--- src/rtl/seq_multiplier.sv ---
// Sequential shift-add unsigned multiplier: one partial product per clock, start/ready/done handshake.
// Optional macro SEQ_MULT_EARLY_EXIT_EN finishes as soon as the remaining multiplier bits are all zero.
module seq_multiplier #(
  parameter int WIDTH = 8
) (
  input  logic                 clock,
  input  logic                 reset,
  input  logic                 start,
  input  logic [WIDTH-1:0]     A,
  input  logic [WIDTH-1:0]     B,
  output logic                 ready,
  output logic                 done,
  output logic [2*WIDTH-1:0]   product
);

  localparam int CW = $clog2(WIDTH) + 1;

  typedef enum logic [1:0] {
    IDLE = 2'd0,
    RUN  = 2'd1,
    DONE = 2'd2
  } state_t;

  state_t               state_r;
  state_t               state_next;
  logic [2*WIDTH-1:0]   acc_r;
  logic [2*WIDTH-1:0]   mcand_r;
  logic [WIDTH-1:0]     mplier_r;
  logic [CW-1:0]        count_r;
  logic [2*WIDTH-1:0]   sum_s;
  logic                 last_s;

  assign sum_s = mplier_r[0] ? (acc_r + mcand_r) : acc_r;

  // Decide whether the current RUN edge performs the final iteration
  always_comb begin
    last_s = 1'b0;
`ifdef SEQ_MULT_EARLY_EXIT_EN
    if ((mplier_r[WIDTH-1:1] == {(WIDTH-1){1'b0}}) || (count_r == CW'(WIDTH - 1))) begin
      last_s = 1'b1;
    end else begin
      last_s = 1'b0;
    end
`else
    if (count_r == CW'(WIDTH - 1)) begin
      last_s = 1'b1;
    end else begin
      last_s = 1'b0;
    end
`endif
  end

  // State register
  always_ff @(posedge clock) begin
    if (reset) begin
      state_r <= IDLE;
    end else begin
      state_r <= state_next;
    end
  end

  // Next-state logic
  always_comb begin
    state_next = state_r;
    case (state_r)
      IDLE: begin
        if (start) begin
          state_next = RUN;
        end else begin
          state_next = IDLE;
        end
      end
      RUN: begin
        if (last_s) begin
          state_next = DONE;
        end else begin
          state_next = RUN;
        end
      end
      DONE:    state_next = IDLE;
      default: state_next = IDLE;
    endcase
  end

  // Datapath: operand capture, shift-add iteration and result register
  always_ff @(posedge clock) begin
    if (reset) begin
      acc_r    <= {(2*WIDTH){1'b0}};
      mcand_r  <= {(2*WIDTH){1'b0}};
      mplier_r <= {WIDTH{1'b0}};
      count_r  <= {CW{1'b0}};
      product  <= {(2*WIDTH){1'b0}};
    end else begin
      case (state_r)
        IDLE: begin
          if (start) begin
            acc_r    <= {(2*WIDTH){1'b0}};
            mcand_r  <= {{WIDTH{1'b0}}, A};
            mplier_r <= B;
            count_r  <= {CW{1'b0}};
          end
        end
        RUN: begin
          acc_r    <= sum_s;
          mcand_r  <= mcand_r << 1;
          mplier_r <= mplier_r >> 1;
          count_r  <= count_r + CW'(1);
          if (last_s) begin
            product <= sum_s;
          end
        end
        default: begin
        end
      endcase
    end
  end

  // Handshake outputs come straight from the state register
  assign ready = (state_r == IDLE);
  assign done  = (state_r == DONE);

endmodule

--- config.mk ---
export PLATFORM = asap7
export DESIGN_NAME = seq_multiplier
export DESIGN_NICKNAME = d
export VERILOG_FILES = /design/src/rtl/seq_multiplier.sv
export SDC_FILE = /design/constraint.sdc
export NUM_CORES = 1
export LEC_CHECK = 0
export BUFFER_PORTS_ARGS = -buffer_cell BUFx3_ASAP7_75t_R
export CAP_MARGIN = 20
export CORE_UTILIZATION = 40
export CORNER = BC
export DETAILED_ROUTE_END_ITERATION = 7
export PLACE_DENSITY_LB_ADDON = 0.3
export SLEW_MARGIN = 30
export SYNTH_ARGS = -nofsm -noshare
export SYNTH_HDL_FRONTEND = slang
export SYNTH_SLANG_ARGS = --single-unit
--- constraint.sdc ---
# times in ps, capacitances in fF
create_clock -name clock -period 230 [get_ports clock]
set_clock_uncertainty 15 [all_clocks]
set_input_delay 11.5 -clock clock [delete_from_list [all_inputs] [get_ports clock]]
set_output_delay 11.5 -clock clock [all_outputs]
set_load 2 [all_outputs]
; Word-level counts from Yosys, hierarchy flattened
; Cells that the tools add are included.
[word_totals]
elab_cells = 29
reg_bits = 62
in_bits = 19
[classes]
mux = 13
n_eq_ne = 4
n_reduce_logical = 4
addsub = 2
[op_table]
columns = op, n
row1 = 16-bit case mux with 2 select lines, 2
row2 = 16-bit two-way mux, 3
row3 = 16-bit adder, 1
row4 = 8-bit case mux with 2 select lines, 1
row5 = 8-bit two-way mux, 1
row6 = 4-bit case mux with 2 select lines, 1
row7 = 4-bit by 1-bit adder with 4-bit output (second input constant), 1
row8 = 4-bit by 3-bit equality test with 1-bit output (second input constant), 1
row9 = 4-bit two-way mux, 1
row10 = 2-bit case mux with 2 select lines, 1
row11 = 2-bit AND reduction, 2
row12 = 2-bit by 1-bit equality test with 1-bit output (second input constant), 1
row13 = 2-bit equality test (second input constant), 1
row14 = 2-bit logical NOT, 1
row15 = 1-bit two-way mux, 2
row16 = 2-bit two-way mux, 1
row17 = 2-bit inequality test (second input constant), 1
row18 = 2-bit nonzero test, 1

; Longest topological paths before layout
; Gate-level depths: netlist (run 1).
[depth]
ltp_word = 4
mapped_depth = 10

; Worst setup path before layout (run 1)
; No wires, ideal clock.
[synth_path]
path_kind = register to register
startpoint = register mcand_r[0]
endpoint = register product[10]
stages_incl_launch_ff = 11
slack_ps = -33.2
period_less_slack_ps = 263.2
arrival_ps = 238.9
required_time_ps = 205.7
cell_sequence = DFFHQNx1 > BUFx6f > NOR2x1 > FAx1 > MAJx2 > OA211x2 > OA31x2 > OA21x2 > XNOR2x1 > OA211x2 > AO221x1
[synth_via]
elab_chain_len = 2
[synth_rtl]
columns = item, line_no
row1 = start: declaration, 27  ; logic [2*WIDTH-1:0] mcand_r;
row2 = start signal: assignment, 89  ; mcand_r <= {(2*WIDTH){1'b0}};
row3 = start signal: assignment, 98  ; mcand_r <= {{WIDTH{1'b0}}, A};
row4 = start signal: assignment, 105  ; mcand_r <= mcand_r << 1;
row5 = 16-bit adder, 33  ; assign sum_s = mplier_r[0] ? (acc_r + mcand_r) : acc_r;
row6 = 16-bit two-way mux, 33
row7 = end signal: assignment, 92  ; product <= {(2*WIDTH){1'b0}};
row8 = end signal: assignment, 109  ; product <= sum_s;
row9 = end: declaration, 13  ; output logic [2*WIDTH-1:0] product
; No other way between the ends.
; A chain may end at the register's enable or synchronous reset.

; Worst setup path in the final report (run 1)
[layout_path]
startpoint = register acc_r[0]
endpoint = register product[10]
[layout_via]
elab_chain_len = 2
[layout_rtl]
columns = item, line_no
row1 = start: declaration, 26  ; logic [2*WIDTH-1:0] acc_r;
row2 = start signal: assignment, 88  ; acc_r <= {(2*WIDTH){1'b0}};
row3 = start signal: assignment, 97  ; acc_r <= {(2*WIDTH){1'b0}};
row4 = start signal: assignment, 104  ; acc_r <= sum_s;
row5 = 16-bit adder, 33
row6 = 16-bit two-way mux, 33
; No other way between the ends.

==> out/results.txt, run 1 <==
The part of the Yosys area used for sequential elements is 0.3012. The number of distinct library cells after synthesis is 40, and the total clock sinks is 62. After floorplanning, the core was sized to cover 148.3 um2.

The checks that failed: negative setup slack. The sum of M3 wire segment lengths after detailed routing was 714 um; the number of cells in the finished layout apart from fillers was 706. The tree is rooted in a BUFx4_ASAP7_75t_R. During I/O placement, the number of pins put on the boundary was 37. The post-synthesis net count was 496. The final routed DRC violation total was 0; the number of antenna diodes was 0.

Total of endpoints with negative setup slack in the final report: 21. For this run, the detailed router's first-pass iteration total came to 3. The path class of the tightest hold or removal check is primary input to register. Summing all non-filler instances in the final layout gives an area of 75.22 um2.

For this block, wires on M2 add up to 544 um. For the standard cell area after detailed placement, the log shows 68.42 um2. After synthesis the netlist holds a flip-flop and latch count of 62. TritonCTS built the clock tree.

For this design the ratio of total power to cell area is 12,680 nW/um2. The tools report the worst path setup slack after routing as -22.33 ps. Wires add up to 1372 um. The longest clock path from root to sink contains 2 buffers. The leakage power of the design was 52.85 nW; the clock-pin slew reported for the worst setup and hold paths after clock tree synthesis was 16 ps. For the worst-skew pair, the clock arrives at the later sink with an insertion delay of 47 ps. X dimension of the die: 14.25 um. The worst setup path is of the register to register kind.

The share of cells above drive strength 1 is 0.5438, and the via count of the first global-routing pass is 4,622. The placed instance count is 623, and the maximum fanout count along the critical path is 3. The run gives 60.03 um2 as the netlist area before placement. In this run the core area contains 45 standard-cell rows.

The final-layout worst hold slack was 3.491 ps. The detail route stage leaves a number of antenna-violating nets equal to 0. Global-route total usage across every layer: 0.08319. The run gives 3963 MHz as the maximum clock rate.

IR analysis of the VDD net gives a maximum drop of 3.676 mV. Summed over all layers, the global routing overflow is 0. Leaving out fill and tap cells, the most frequent cell in the layout is BUFx3_ASAP7_75t_R. The tools report the capturing element type of the critical path as a register.

The die boundary height was 14.25 um; the largest net degree at the start of global routing was 21. The tools report the max-slew violation total from the final report as 0. The number of buffers inserted by port buffering came out at 36. The HPWL reported at the end of detailed placement is 962.2 um. At the pin with the least slew margin, the transition time is 80.74 ps.

The total count of hold-check failures in the final report was 0; the number of nets in the final layout was 631. The yosys synthesis warning count was 1; the synthesis-to-layout area growth was 25.31%. The total M4 wirelength after detailed routing is 87 um. The setup TNS was -244.7 ps; the placer congestion estimate was 0.5608.

Setup repair after global routing could not meet its margin everywhere. The minimum clock period was 252.3 ps; the initial standard-cell utilization of the core was 0.4048. The power consumption was 0.9537 mW.

The worst setup path is launched from a register. At the worst endpoint, the required time is 260 ps. The level count of the clock H-tree was 3. The share of the cycle needed by the critical path after routing is 1.097, and the first-pass GRT wire length is 2203 um.

Using the TritonRoute via totals, the vias-per-cell ratio works out to 6.758. Number of buffers created by CTS: 9. In the synthesized netlist the dominant register cell turns out to be DFFHQNx1_ASAP7_75t_R.

The top cell types in the final layout, fill and taps aside, are BUFx3_ASAP7_75t_R (93), BUFx2_ASAP7_75t_R (67), DFFHQNx1_ASAP7_75t_R (58), INVx1_ASAP7_75t_R (51), AND2x2_ASAP7_75t_R (38). The remaining max-slew budget at the tightest pin came out at 0.7477. The flow ran to the end, but the final reports show violations. Max-cap violations in this run came to 0. Dividing the synthesized area by the synthesized cell count gives 0.1261 um2.

Number of DRC markers in iteration 0: 93. The gate count after technology mapping was 476; the proportion of synthesized flip-flops having asynchronous set or reset was 0. Average detailed-routed wire length per instance: 1.943 um. The routed layout has 4,771 vias. The data arrival time of the worst path came out at 283 ps. The die covers 203.1 um2.
[layer usage]
metal | vias up | part of all wire | track usage
M4 | 27 | 0.063 | 0.02141
M6 | 0 | 0 | 0
M1 | 1916 | - | -
M3 | 219 | 0.52 | 0.1792
M5 | 0 | 0.019 | 0.02112
M2 | 2609 | 0.40 | 0.1787
M7 | - | 0 | 0
[cell families (layout without fill, tap and decap cells)]
| group | Yosys count | count (layout) | share of synthesized area |
|---|---|---|---|
| flip-flops | 62 | 62 | 0.3012 |
| AO/OA/AOI/OAI | 140 | 140 | 0.2878 |
| XOR/XNOR | 32 | 32 | 0.08647 |
| AND/OR/NAND/NOR | 142 | 142 | 0.2145 |
| buffers and inverters | 90 | 230 | 0.08696 |
| adder cells (fa/ha/maj) | 10 | 10 | 0.02308 |
[cell type report]
type / count / area [um2]
fill: 749 / 73.06
multi-input combinational: 324 / 36.83
sequential: 62 / 18.14
timing repair buffer: 163 / 13.60
tap: 90 / 2.624
inverter: 51 / 2.231
clock buffer: 14 / 1.648
clock inverter: 2 / 0.1458
[metrics by stage]
| stage | worst slack, ps | util |
|---|---|---|
| 6_report | -22.33 | 0.5073 |
| 5_1_grt | -30.60 | 0.5073 |
| 4_1_cts | -24.27 | 0.5069 |
| 3_5_place_dp | -26.62 | 0.4615 |
| 3_3_place_gp | -24.14 | 0.4615 |
| 2_1_floorplan | -30.68 | - |
[flip-flops by register name (all words and copies together), names as in the netlist]
name      flops
acc_r        16
mplier_r      8
count_r       4
mcand_r      16
product      16
state_r       2
[Yosys cell counts (12+ instances only)]
library cell / count / area share
DFFHQNx1_ASAP7_75t_R: 62 / 0.30
INVx1_ASAP7_75t_R: 51 / 0.037
AND2x2_ASAP7_75t_R: 38 / 0.055
BUFx2_ASAP7_75t_R: 35 / 0.043
OA21x2_ASAP7_75t_R: 31 / 0.053
NAND2x1_ASAP7_75t_R: 22 / 0.032
AO21x1_ASAP7_75t_R: 21 / 0.031
NOR2x1_ASAP7_75t_R: 21 / 0.031
AND3x1_ASAP7_75t_R: 17 / 0.025
AO221x1_ASAP7_75t_R: 17 / 0.041
OA211x2_ASAP7_75t_R: 16 / 0.031
XNOR2x2_ASAP7_75t_R: 16 / 0.043
OAI21x1_ASAP7_75t_R: 14 / 0.027
OR2x2_ASAP7_75t_R: 13 / 0.019
OR3x1_ASAP7_75t_R: 13 / 0.019
XOR2x2_ASAP7_75t_R: 12 / 0.032
[power by group]
part,total [mW],switching [mW],internal [mW],leakage [nW]
Sequential,0.433,0.0118,0.421,10.3
Combinational,0.187,0.0871,0.100,41.1
Clock,0.334,0.157,0.177,1.41
Total,0.954,0.256,0.698,52.8
[path summary, 6_finish.rpt]
kind | startpoint | end | slack (ps) | cells past startpoint
setup reg to reg | acc_r[0] | product[10] | -22 | 9
setup / recovery | acc_r[0] | product[10] | -22 | 9
hold / removal | start | acc_r[11] | 3 | 4
hold reg to reg | product[15] | product[15] | 21 | 1
[what timing repair did]
item                                    CTS  global route
gates resized for setup                   2             1
setup buffers                             2             0
endpoints found under the hold margin    33             0
pin swaps                                 8             6
hold buffers                             65             0
endpoints found under the setup margin   22            22
[worst max-delay path, stage by stage, from the launching register on]
cell and delay (ps):
DFFHQNx2_ASAP7_75t_R 47, NOR2x2_ASAP7_75t_R 10, FAx1_ASAP7_75t_R 19, MAJx2_ASAP7_75t_R 25
OA211x2_ASAP7_75t_R 24, OA31x2_ASAP7_75t_R 21, OA21x2_ASAP7_75t_R 23, XNOR2x1_ASAP7_75t_R 20
OA211x2_ASAP7_75t_R 24, AO221x1_ASAP7_75t_R 22
Note: power is estimated with default switching activity, not from simulation.
==> run 2: changes to the inputs <==
BUFFER_PORTS_ARGS = -buffer_cell BUFx2_ASAP7_75t_R   (was -buffer_cell BUFx3_ASAP7_75t_R)
GPL_ROUTABILITY_DRIVEN = 0   (was default)
SKIP_LAST_GASP = 1   (was default)
==> out/results.txt, run 2 (synthesis results as in run 1) <==
Timing would allow up to 3942 MHz. STA classifies the critical path endpoint as a register. The number of top-level pins was 37. Counting every sink on the clock net gives 62.

Compared with the post-synthesis result, the final layout area differs by 26.18%. At the pin with the least slew margin, the transition time is 85.59 ps. The largest net degree at the start of global routing is 36, and the data arrival time of the worst path is 273 ps.

Data on the critical path is required at its endpoint by 249 ps. The number of nets in the final layout was 638; the first-pass GRT wire length was 2110 um. The library cell used most frequently in the layout, excluding fill and tap cells, is BUFx2_ASAP7_75t_R.

After detailed routing, the average wire length per cell comes to 1.860 um. Measured along the y axis, the die boundary spans 14.25 um. For this block, the initial DRC count from the detailed router was 107. TritonCTS built the clock tree. In the final layout, the registers with the most flip-flops are acc_r x16, mcand_r x16, product x16. The number of cells in the finished layout apart from fillers was 713; the insertion delay to the later sink of the worst-skew pair was 47 ps. The worst path setup slack after routing was -23.70 ps; the number of core rows was 45.

The tools report the start point of the critical path as acc_r[0]. The library cells used most frequently in the layout, excluding fill and tap cells, are BUFx2_ASAP7_75t_R (105), BUFx3_ASAP7_75t_R (65), DFFHQNx1_ASAP7_75t_R (58), INVx1_ASAP7_75t_R (51), AND2x2_ASAP7_75t_R (38). The clock root buffer was BUFx4_ASAP7_75t_R. The share of the cycle needed by the critical path after routing came out at 1.103. Power consumption: 1.039 mW.

The startpoint type of the worst setup path is a register. After clock tree synthesis, the clock-pin slew on the worst setup and hold paths is 16 ps. Worst slack at placement: -35.54 ps. The critical path goes through NOR2x2 -> FAx1 -> MAJx2 -> OA211x2 -> OA31x2 -> BUFx3 -> AOI211x1 -> AOI211x1 -> OA211x2 -> AOI211x1. The worst path in the final design needs a cycle of 253.7 ps, including I/O delays and setup. For this design the ratio of total power to cell area is 13,720 nW/um2.

For the max-slew violation total from the final report, the log shows 0. Summed over all layers, the global routing overflow is 0. The logs give -280.9 ps for the setup TNS and 624 for the placed instance count. Count of cell instances traversed by the critical path: 10.

Worst min-delay path class: primary input to register. The run gives 0.7325 as the remaining max-slew budget at the tightest pin. The run gives -24 ps as the slack of the worst reg-to-reg path. The share of cells above drive strength 1 came out at 0.5490. Setup repair after global routing could not meet its margin everywhere.

The run gives 0.07998 as the global-route total usage across every layer. The critical path class is register to register. The count of TritonRoute iterations in the first routing pass came out at 4. The run finished, with violations left. The run gives 0.5108 as the fraction of the core area covered by cells at the end of the flow. The level count of the clock H-tree is 3, and the die area is 203.1 um2. Along the worst path, the maximum fanout reaches 3.

The slowest stage of the critical path belongs to the cell DFFHQNx2_ASAP7_75t_R. The via count of the routed design is 4,742. The endpoint of the most critical setup path was product[12]. The final routed DRC violation total was 0.

The peak supply drop was 4.814 mV. The tool flagged a number of max-cap violations equal to 0. Setup violations remaining at the end of the flow were counted as 24. In this design, the largest share of critical-path delay is due to compound AO/OA/AOI/OAI gates. The largest single stage delay on the critical path is 47 ps.

Detailed placement finished with a half-perimeter wire length of 944.8 um. The number of antenna diodes was 0. The final reports fail on negative setup slack. The logs give 4,536 for the via count of the first global-routing pass and 148.3 um2 for the total core area. In this run the critical register-to-register path is launched from acc_r[0]. In this run the deepest clock path goes through 2 buffers. Number of buffers created by CTS: 9.

The tools report the initial standard-cell utilization of the core as 0.4048. The x dimension of the die came out at 14.25 um. The detail route stage leaves a number of antenna-violating nets equal to 0. Leakage power of the design: 53.21 nW. The combined buffer and inverter count along the critical path came out at 1. Counting stages on the worst path, the most repeated cell is AOI211x1_ASAP7_75t_R. The tools report the total count of hold-check failures in the final report as 0. In this run the critical register-to-register path is captured at product[12]. The average via count per standard cell came out at 6.651.

The number of buffers inserted by port buffering was 36; the overall routed net length was 1326 um. Measured in cells, the most critical reg-to-reg path has a length of 10.
run 2: cell type report:
type / count / area, um2
Clock buffer: 16 / 2.362
Fill cell: 744 / 72.54
Inverter: 51 / 2.231
Multi-Input combinational cell: 324 / 36.83
Sequential cell: 62 / 18.14
Tap cell: 90 / 2.624
Timing Repair Buffer: 170 / 13.56
run 2: worst min path at each step:
| stage | cells past startpoint | slack, ps | to | start |
|---|---|---|---|---|
| floorplan | 1 | 2 | mcand_r[1] | A[1] |
| global placement | 2 | 14 | mcand_r[6] | A[6] |
| detailed placement | 2 | 14 | mcand_r[6] | A[6] |
| CTS | 4 | 4 | acc_r[5] | reset |
| global route | 4 | 6 | acc_r[5] | reset |
| finish | 5 | 8 | count_r[0] | start |
run 2: layer usage:
metal  up-vias  routed length (um)  part of all wire  GRT usage
M1        1930                   -                 -          -
M2        2592                 532              0.40     0.1708
M3         191                 672              0.51     0.1695
M4          29                  91             0.069    0.02390
M5           0                  30             0.023    0.02192
M6           0                   0                 0          0
M7           -                   0                 0          0
run 2: worst register-to-register path, stage delays in order (launching register included):
cell	delay, ps
DFFHQNx2_ASAP7_75t_R	47
NOR2x2_ASAP7_75t_R	11
FAx1_ASAP7_75t_R	19
MAJx2_ASAP7_75t_R	25
OA211x2_ASAP7_75t_R	24
OA31x2_ASAP7_75t_R	21
BUFx3_ASAP7_75t_R	16
AOI211x1_ASAP7_75t_R	12
AOI211x1_ASAP7_75t_R	11
OA211x2_ASAP7_75t_R	30
AOI211x1_ASAP7_75t_R	11
run 2: through the flow:
stage / cell area (um2) / hold slack (ps)
2_1_floorplan: 60.16 / 2.072
4_1_cts: 75.48 / 3.593
6_report: 75.74 / 8.243
3_5_place_dp: 67.93 / 13.71
3_3_place_gp: 67.93 / 13.57
5_1_grt: 75.74 / 5.966
run 2: report_power, final:
group	switching, mW	internal, mW	leakage (nW)
combinational	0.0864	0.0984	40.8
sequential	0.0111	0.421	10.3
clock	0.158	0.264	2.04
total	0.255	0.783	53.2
run 2: what timing repair did:
| item | CTS | global route |
|---|---|---|
| setup endpoints to repair | 22 | 24 |
| hold buffers | 66 | 0 |
| setup buffers | 4 | 3 |
| pin swaps | 14 | 9 |
| hold endpoints to repair | 26 | 0 |
| resized for setup | 2 | 0 |
==> run 3: changes to the inputs <==
CELL_PAD_IN_SITES_DETAIL_PLACEMENT = 1   (was default)
CELL_PAD_IN_SITES_GLOBAL_PLACEMENT = 2   (was default)
CORE_UTILIZATION = 36   (was 40)
==> out/results.txt, run 3 (synthesis results as in run 1) <==
The flow ran to the end, but the final reports show violations. The checks that failed: negative setup slack. For the number of buffers created by CTS, the log shows 9. The signal on the critical path passes through NOR2x2 -> FAx1 -> MAJx2 -> OA211x2 -> OA31x2 -> BUFx3 -> AOI211x1 -> AOI211x1 -> OA211x2 -> AOI211x1. The detailed router put a total of 590 um of wire on M2. STA classifies the critical path startpoint as a register.

In the layout the commonest cells are BUFx2_ASAP7_75t_R (107), BUFx3_ASAP7_75t_R (65), DFFHQNx1_ASAP7_75t_R (58), INVx1_ASAP7_75t_R (51), AND2x2_ASAP7_75t_R (37). The die covers 222.4 um2. The number of instances on the worst hold path is 5. The worst slack at placement is -27.14 ps, and the worst reg-to-reg path cell count is 10. The share of cells above drive strength 1 is 0.5488, and the count of TritonRoute iterations in the first routing pass is 4. The logs give -25.42 ps for the worst path setup slack after routing and 29 for the largest net degree at the start of global routing. Detailed placement finished with a half-perimeter wire length of 1108 um. The tools report the power consumption as 1.005 mW. On the critical path, the stage with the largest delay is an instance of DFFHQNx2_ASAP7_75t_R. In this run the standard cell core region covers 163.1 um2.

Along the worst path, the maximum fanout reaches 3. The critical path is of the register to register type. The endpoint identified for the worst register-to-register timing path is product[12]. For flop-to-flop paths, the worst setup slack is -25 ps. The run gives 47 ps as the insertion delay to the later sink of the worst-skew pair. The worst register-to-register path begins at acc_r[0]. Leaving out fill and tap cells, the most frequent cell in the layout is BUFx2_ASAP7_75t_R. The tools report the sum of M3 wire segment lengths after detailed routing as 818 um. Setup repair after global routing could not meet its margin everywhere. The peak supply drop came out at 3.615 mV.

The share of the cycle needed by the critical path after routing was 1.111. The x dimension of the die was 14.91 um; the number of DRC markers in iteration 0 was 104. STA classifies the critical path endpoint as a register. After detailed routing, the average wire length per cell comes to 2.103 um. The via count of the first global-routing pass is 4,791, and the number of top-level pins is 37. The fraction of power spent switching nets came out at 0.2558. The remaining max-slew budget at the tightest pin was 0.7512; the synthesis-to-layout area growth was 26.28%. For the pin with the worst max-slew slack, the measured transition is 79.63 ps. The tools report the endpoint required time on the critical path as 250 ps. The global-route total usage across every layer was 0.08473; the M2 track utilization from global routing was 0.1708.

The total of endpoints with negative setup slack in the final report is 23, and the part of the total power dissipated in combinational logic is 0.187. Subtracting the final worst setup slack from the clock period gives 255.4 ps. The number of maximum-capacitance constraint violations is 0, and the maximum root-to-sink buffer count is 2.

The global-route M4 utilization was 0.02334. CTS placed an instance of BUFx4_ASAP7_75t_R at the clock tree root. Delay of the slowest cell on the worst path: 47 ps.

For the initial standard-cell utilization of the core, the log shows 0.3680. The tools report the fraction of the core area covered by cells at the end of the flow as 0.4648. TritonCTS built the clock tree.

The path class of the tightest hold or removal check is primary input to register. The routed design has 1512 um of wire. The power per unit of standard cell area works out to 13,260 nW/um2.

Total count of hold-check failures in the final report: 0. Data arrival time of the worst path: 275 ps. The run gives 0.431 as the share of total power in sequential cells. Detailed routing inserted a total of 4,812 vias. The M3 routing resource usage after global routing came out at 0.1911. At the end of the flow, the number of nets in the layout was 640.

In this run the remaining antenna-violating nets after routing total 0. The number of fill cells in the layout was 1,093; the die boundary height was 14.91 um. The final routed DRC violation total is 0.

Endpoint of the most critical setup path: product[12]. The first global-routing pass estimated 2384 um of wire. In this run the number of cells on the critical path is 10.

The clock net in this run drives a total of 62 sinks. After detailed routing, the number of vias per cell comes to 6.693. The final-layout worst hold slack came out at 2.035 ps. For the leakage power of the design, the log shows 52.83 nW. Cell type group with the largest total delay on the critical path: compound AO/OA/AOI/OAI gates. Input and output buffers added on the ports amount to 36. The part of the power in the clock network is 0.382, and the total M4 wirelength after detailed routing is 71 um. The tools report the number of antenna diodes as 0.

The tools report the start point of the critical path as acc_r[0]. The largest registers in the layout are acc_r x16, mcand_r x16, product x16. The switching power total is 0.2571 mW. The internal power of the cells totals 0.7479 mW.

Most prevalent standard cell on the critical path: AOI211x1_ASAP7_75t_R. Based on the critical path, the design can be clocked at up to 3915 MHz. The tools report the max-slew violation total from the final report as 0.

The combined buffer and inverter count along the critical path is 1. The run gives 47 as the number of core rows. The global routing stage identified its most utilized layer as M3. The multi-input combinational cell area is 36.87 um2, and the register cell area after layout is 18.14 um2. After clock tree synthesis, the clock-pin slew on the worst setup and hold paths is 16 ps. The logs give 0 for the total global routing overflow and 3 for the level count of the clock H-tree.
run 3: cell count changes in the layout (fill, tap and decap cells not counted), sizes merged:
cell,change
BUF,+1
INV,+1
run 3: tightest hold or removal path, cell delays in order:
cell,delay [ps]
BUFx2_ASAP7_75t_R,10
BUFx2_ASAP7_75t_R,14
OR3x1_ASAP7_75t_R,12
INVx1_ASAP7_75t_R,5
OR3x2_ASAP7_75t_R,23
run 3: metrics by stage:
stage,cell area (um2),cells,TNS [ps]
6_report,75.80,719,-304.2
3_3_place_gp,68.66,635,-352.4
3_5_place_dp,68.66,635,-393.2
2_1_floorplan,60.16,476,-232.4
4_1_cts,75.83,720,-306.5
5_1_grt,75.80,719,-431.7
run 3: power groups by stage:
stage | combinational (mW) | clock (mW) | sequential (mW)
6_report | 0.188 | 0.384 | 0.434
3_3_place_gp | 0.157 | 0 | 0.448
2_1_floorplan | 0.123 | 0 | 0.445
5_1_grt | 0.196 | 0.401 | 0.434
4_1_cts | 0.186 | 0.388 | 0.434
3_5_place_dp | 0.157 | 0 | 0.448
run 3: final cells by class:
class,count,area share
multi-input combinational,324,0.4864
sequential,62,0.2393
timing repair buffer,172,0.1808
tap,94,0.03616
inverter,51,0.02943
clock buffer,15,0.02693
clock inverter,1,0.0009617
run 3: repair_timing:
item,CTS,global route
gates cloned,0,0
setup endpoints to repair,24,25
pin swaps,12,8
setup buffers,1,0
hold buffers,68,0
endpoints found under the hold margin,32,0
gates resized for setup,1,1
run 3: worst min path at each step:
stage | to | slack [ps] | from
2_1_floorplan | mcand_r[1] | 2 | A[1]
3_3_place_gp | mcand_r[5] | 14 | A[5]
3_5_place_dp | mcand_r[3] | 14 | A[3]
4_1_cts | product[11] | 0.3 | reset
5_1_grt | product[11] | 1 | reset
6_report | product[11] | 2 | reset
run 3: per-layer routing:
metal	part of all wire	vias up
M1	-	1935
M4	0.047	30
M7	0	-
M6	0	0
M3	0.54	165
M2	0.39	2682
M5	0.021	0
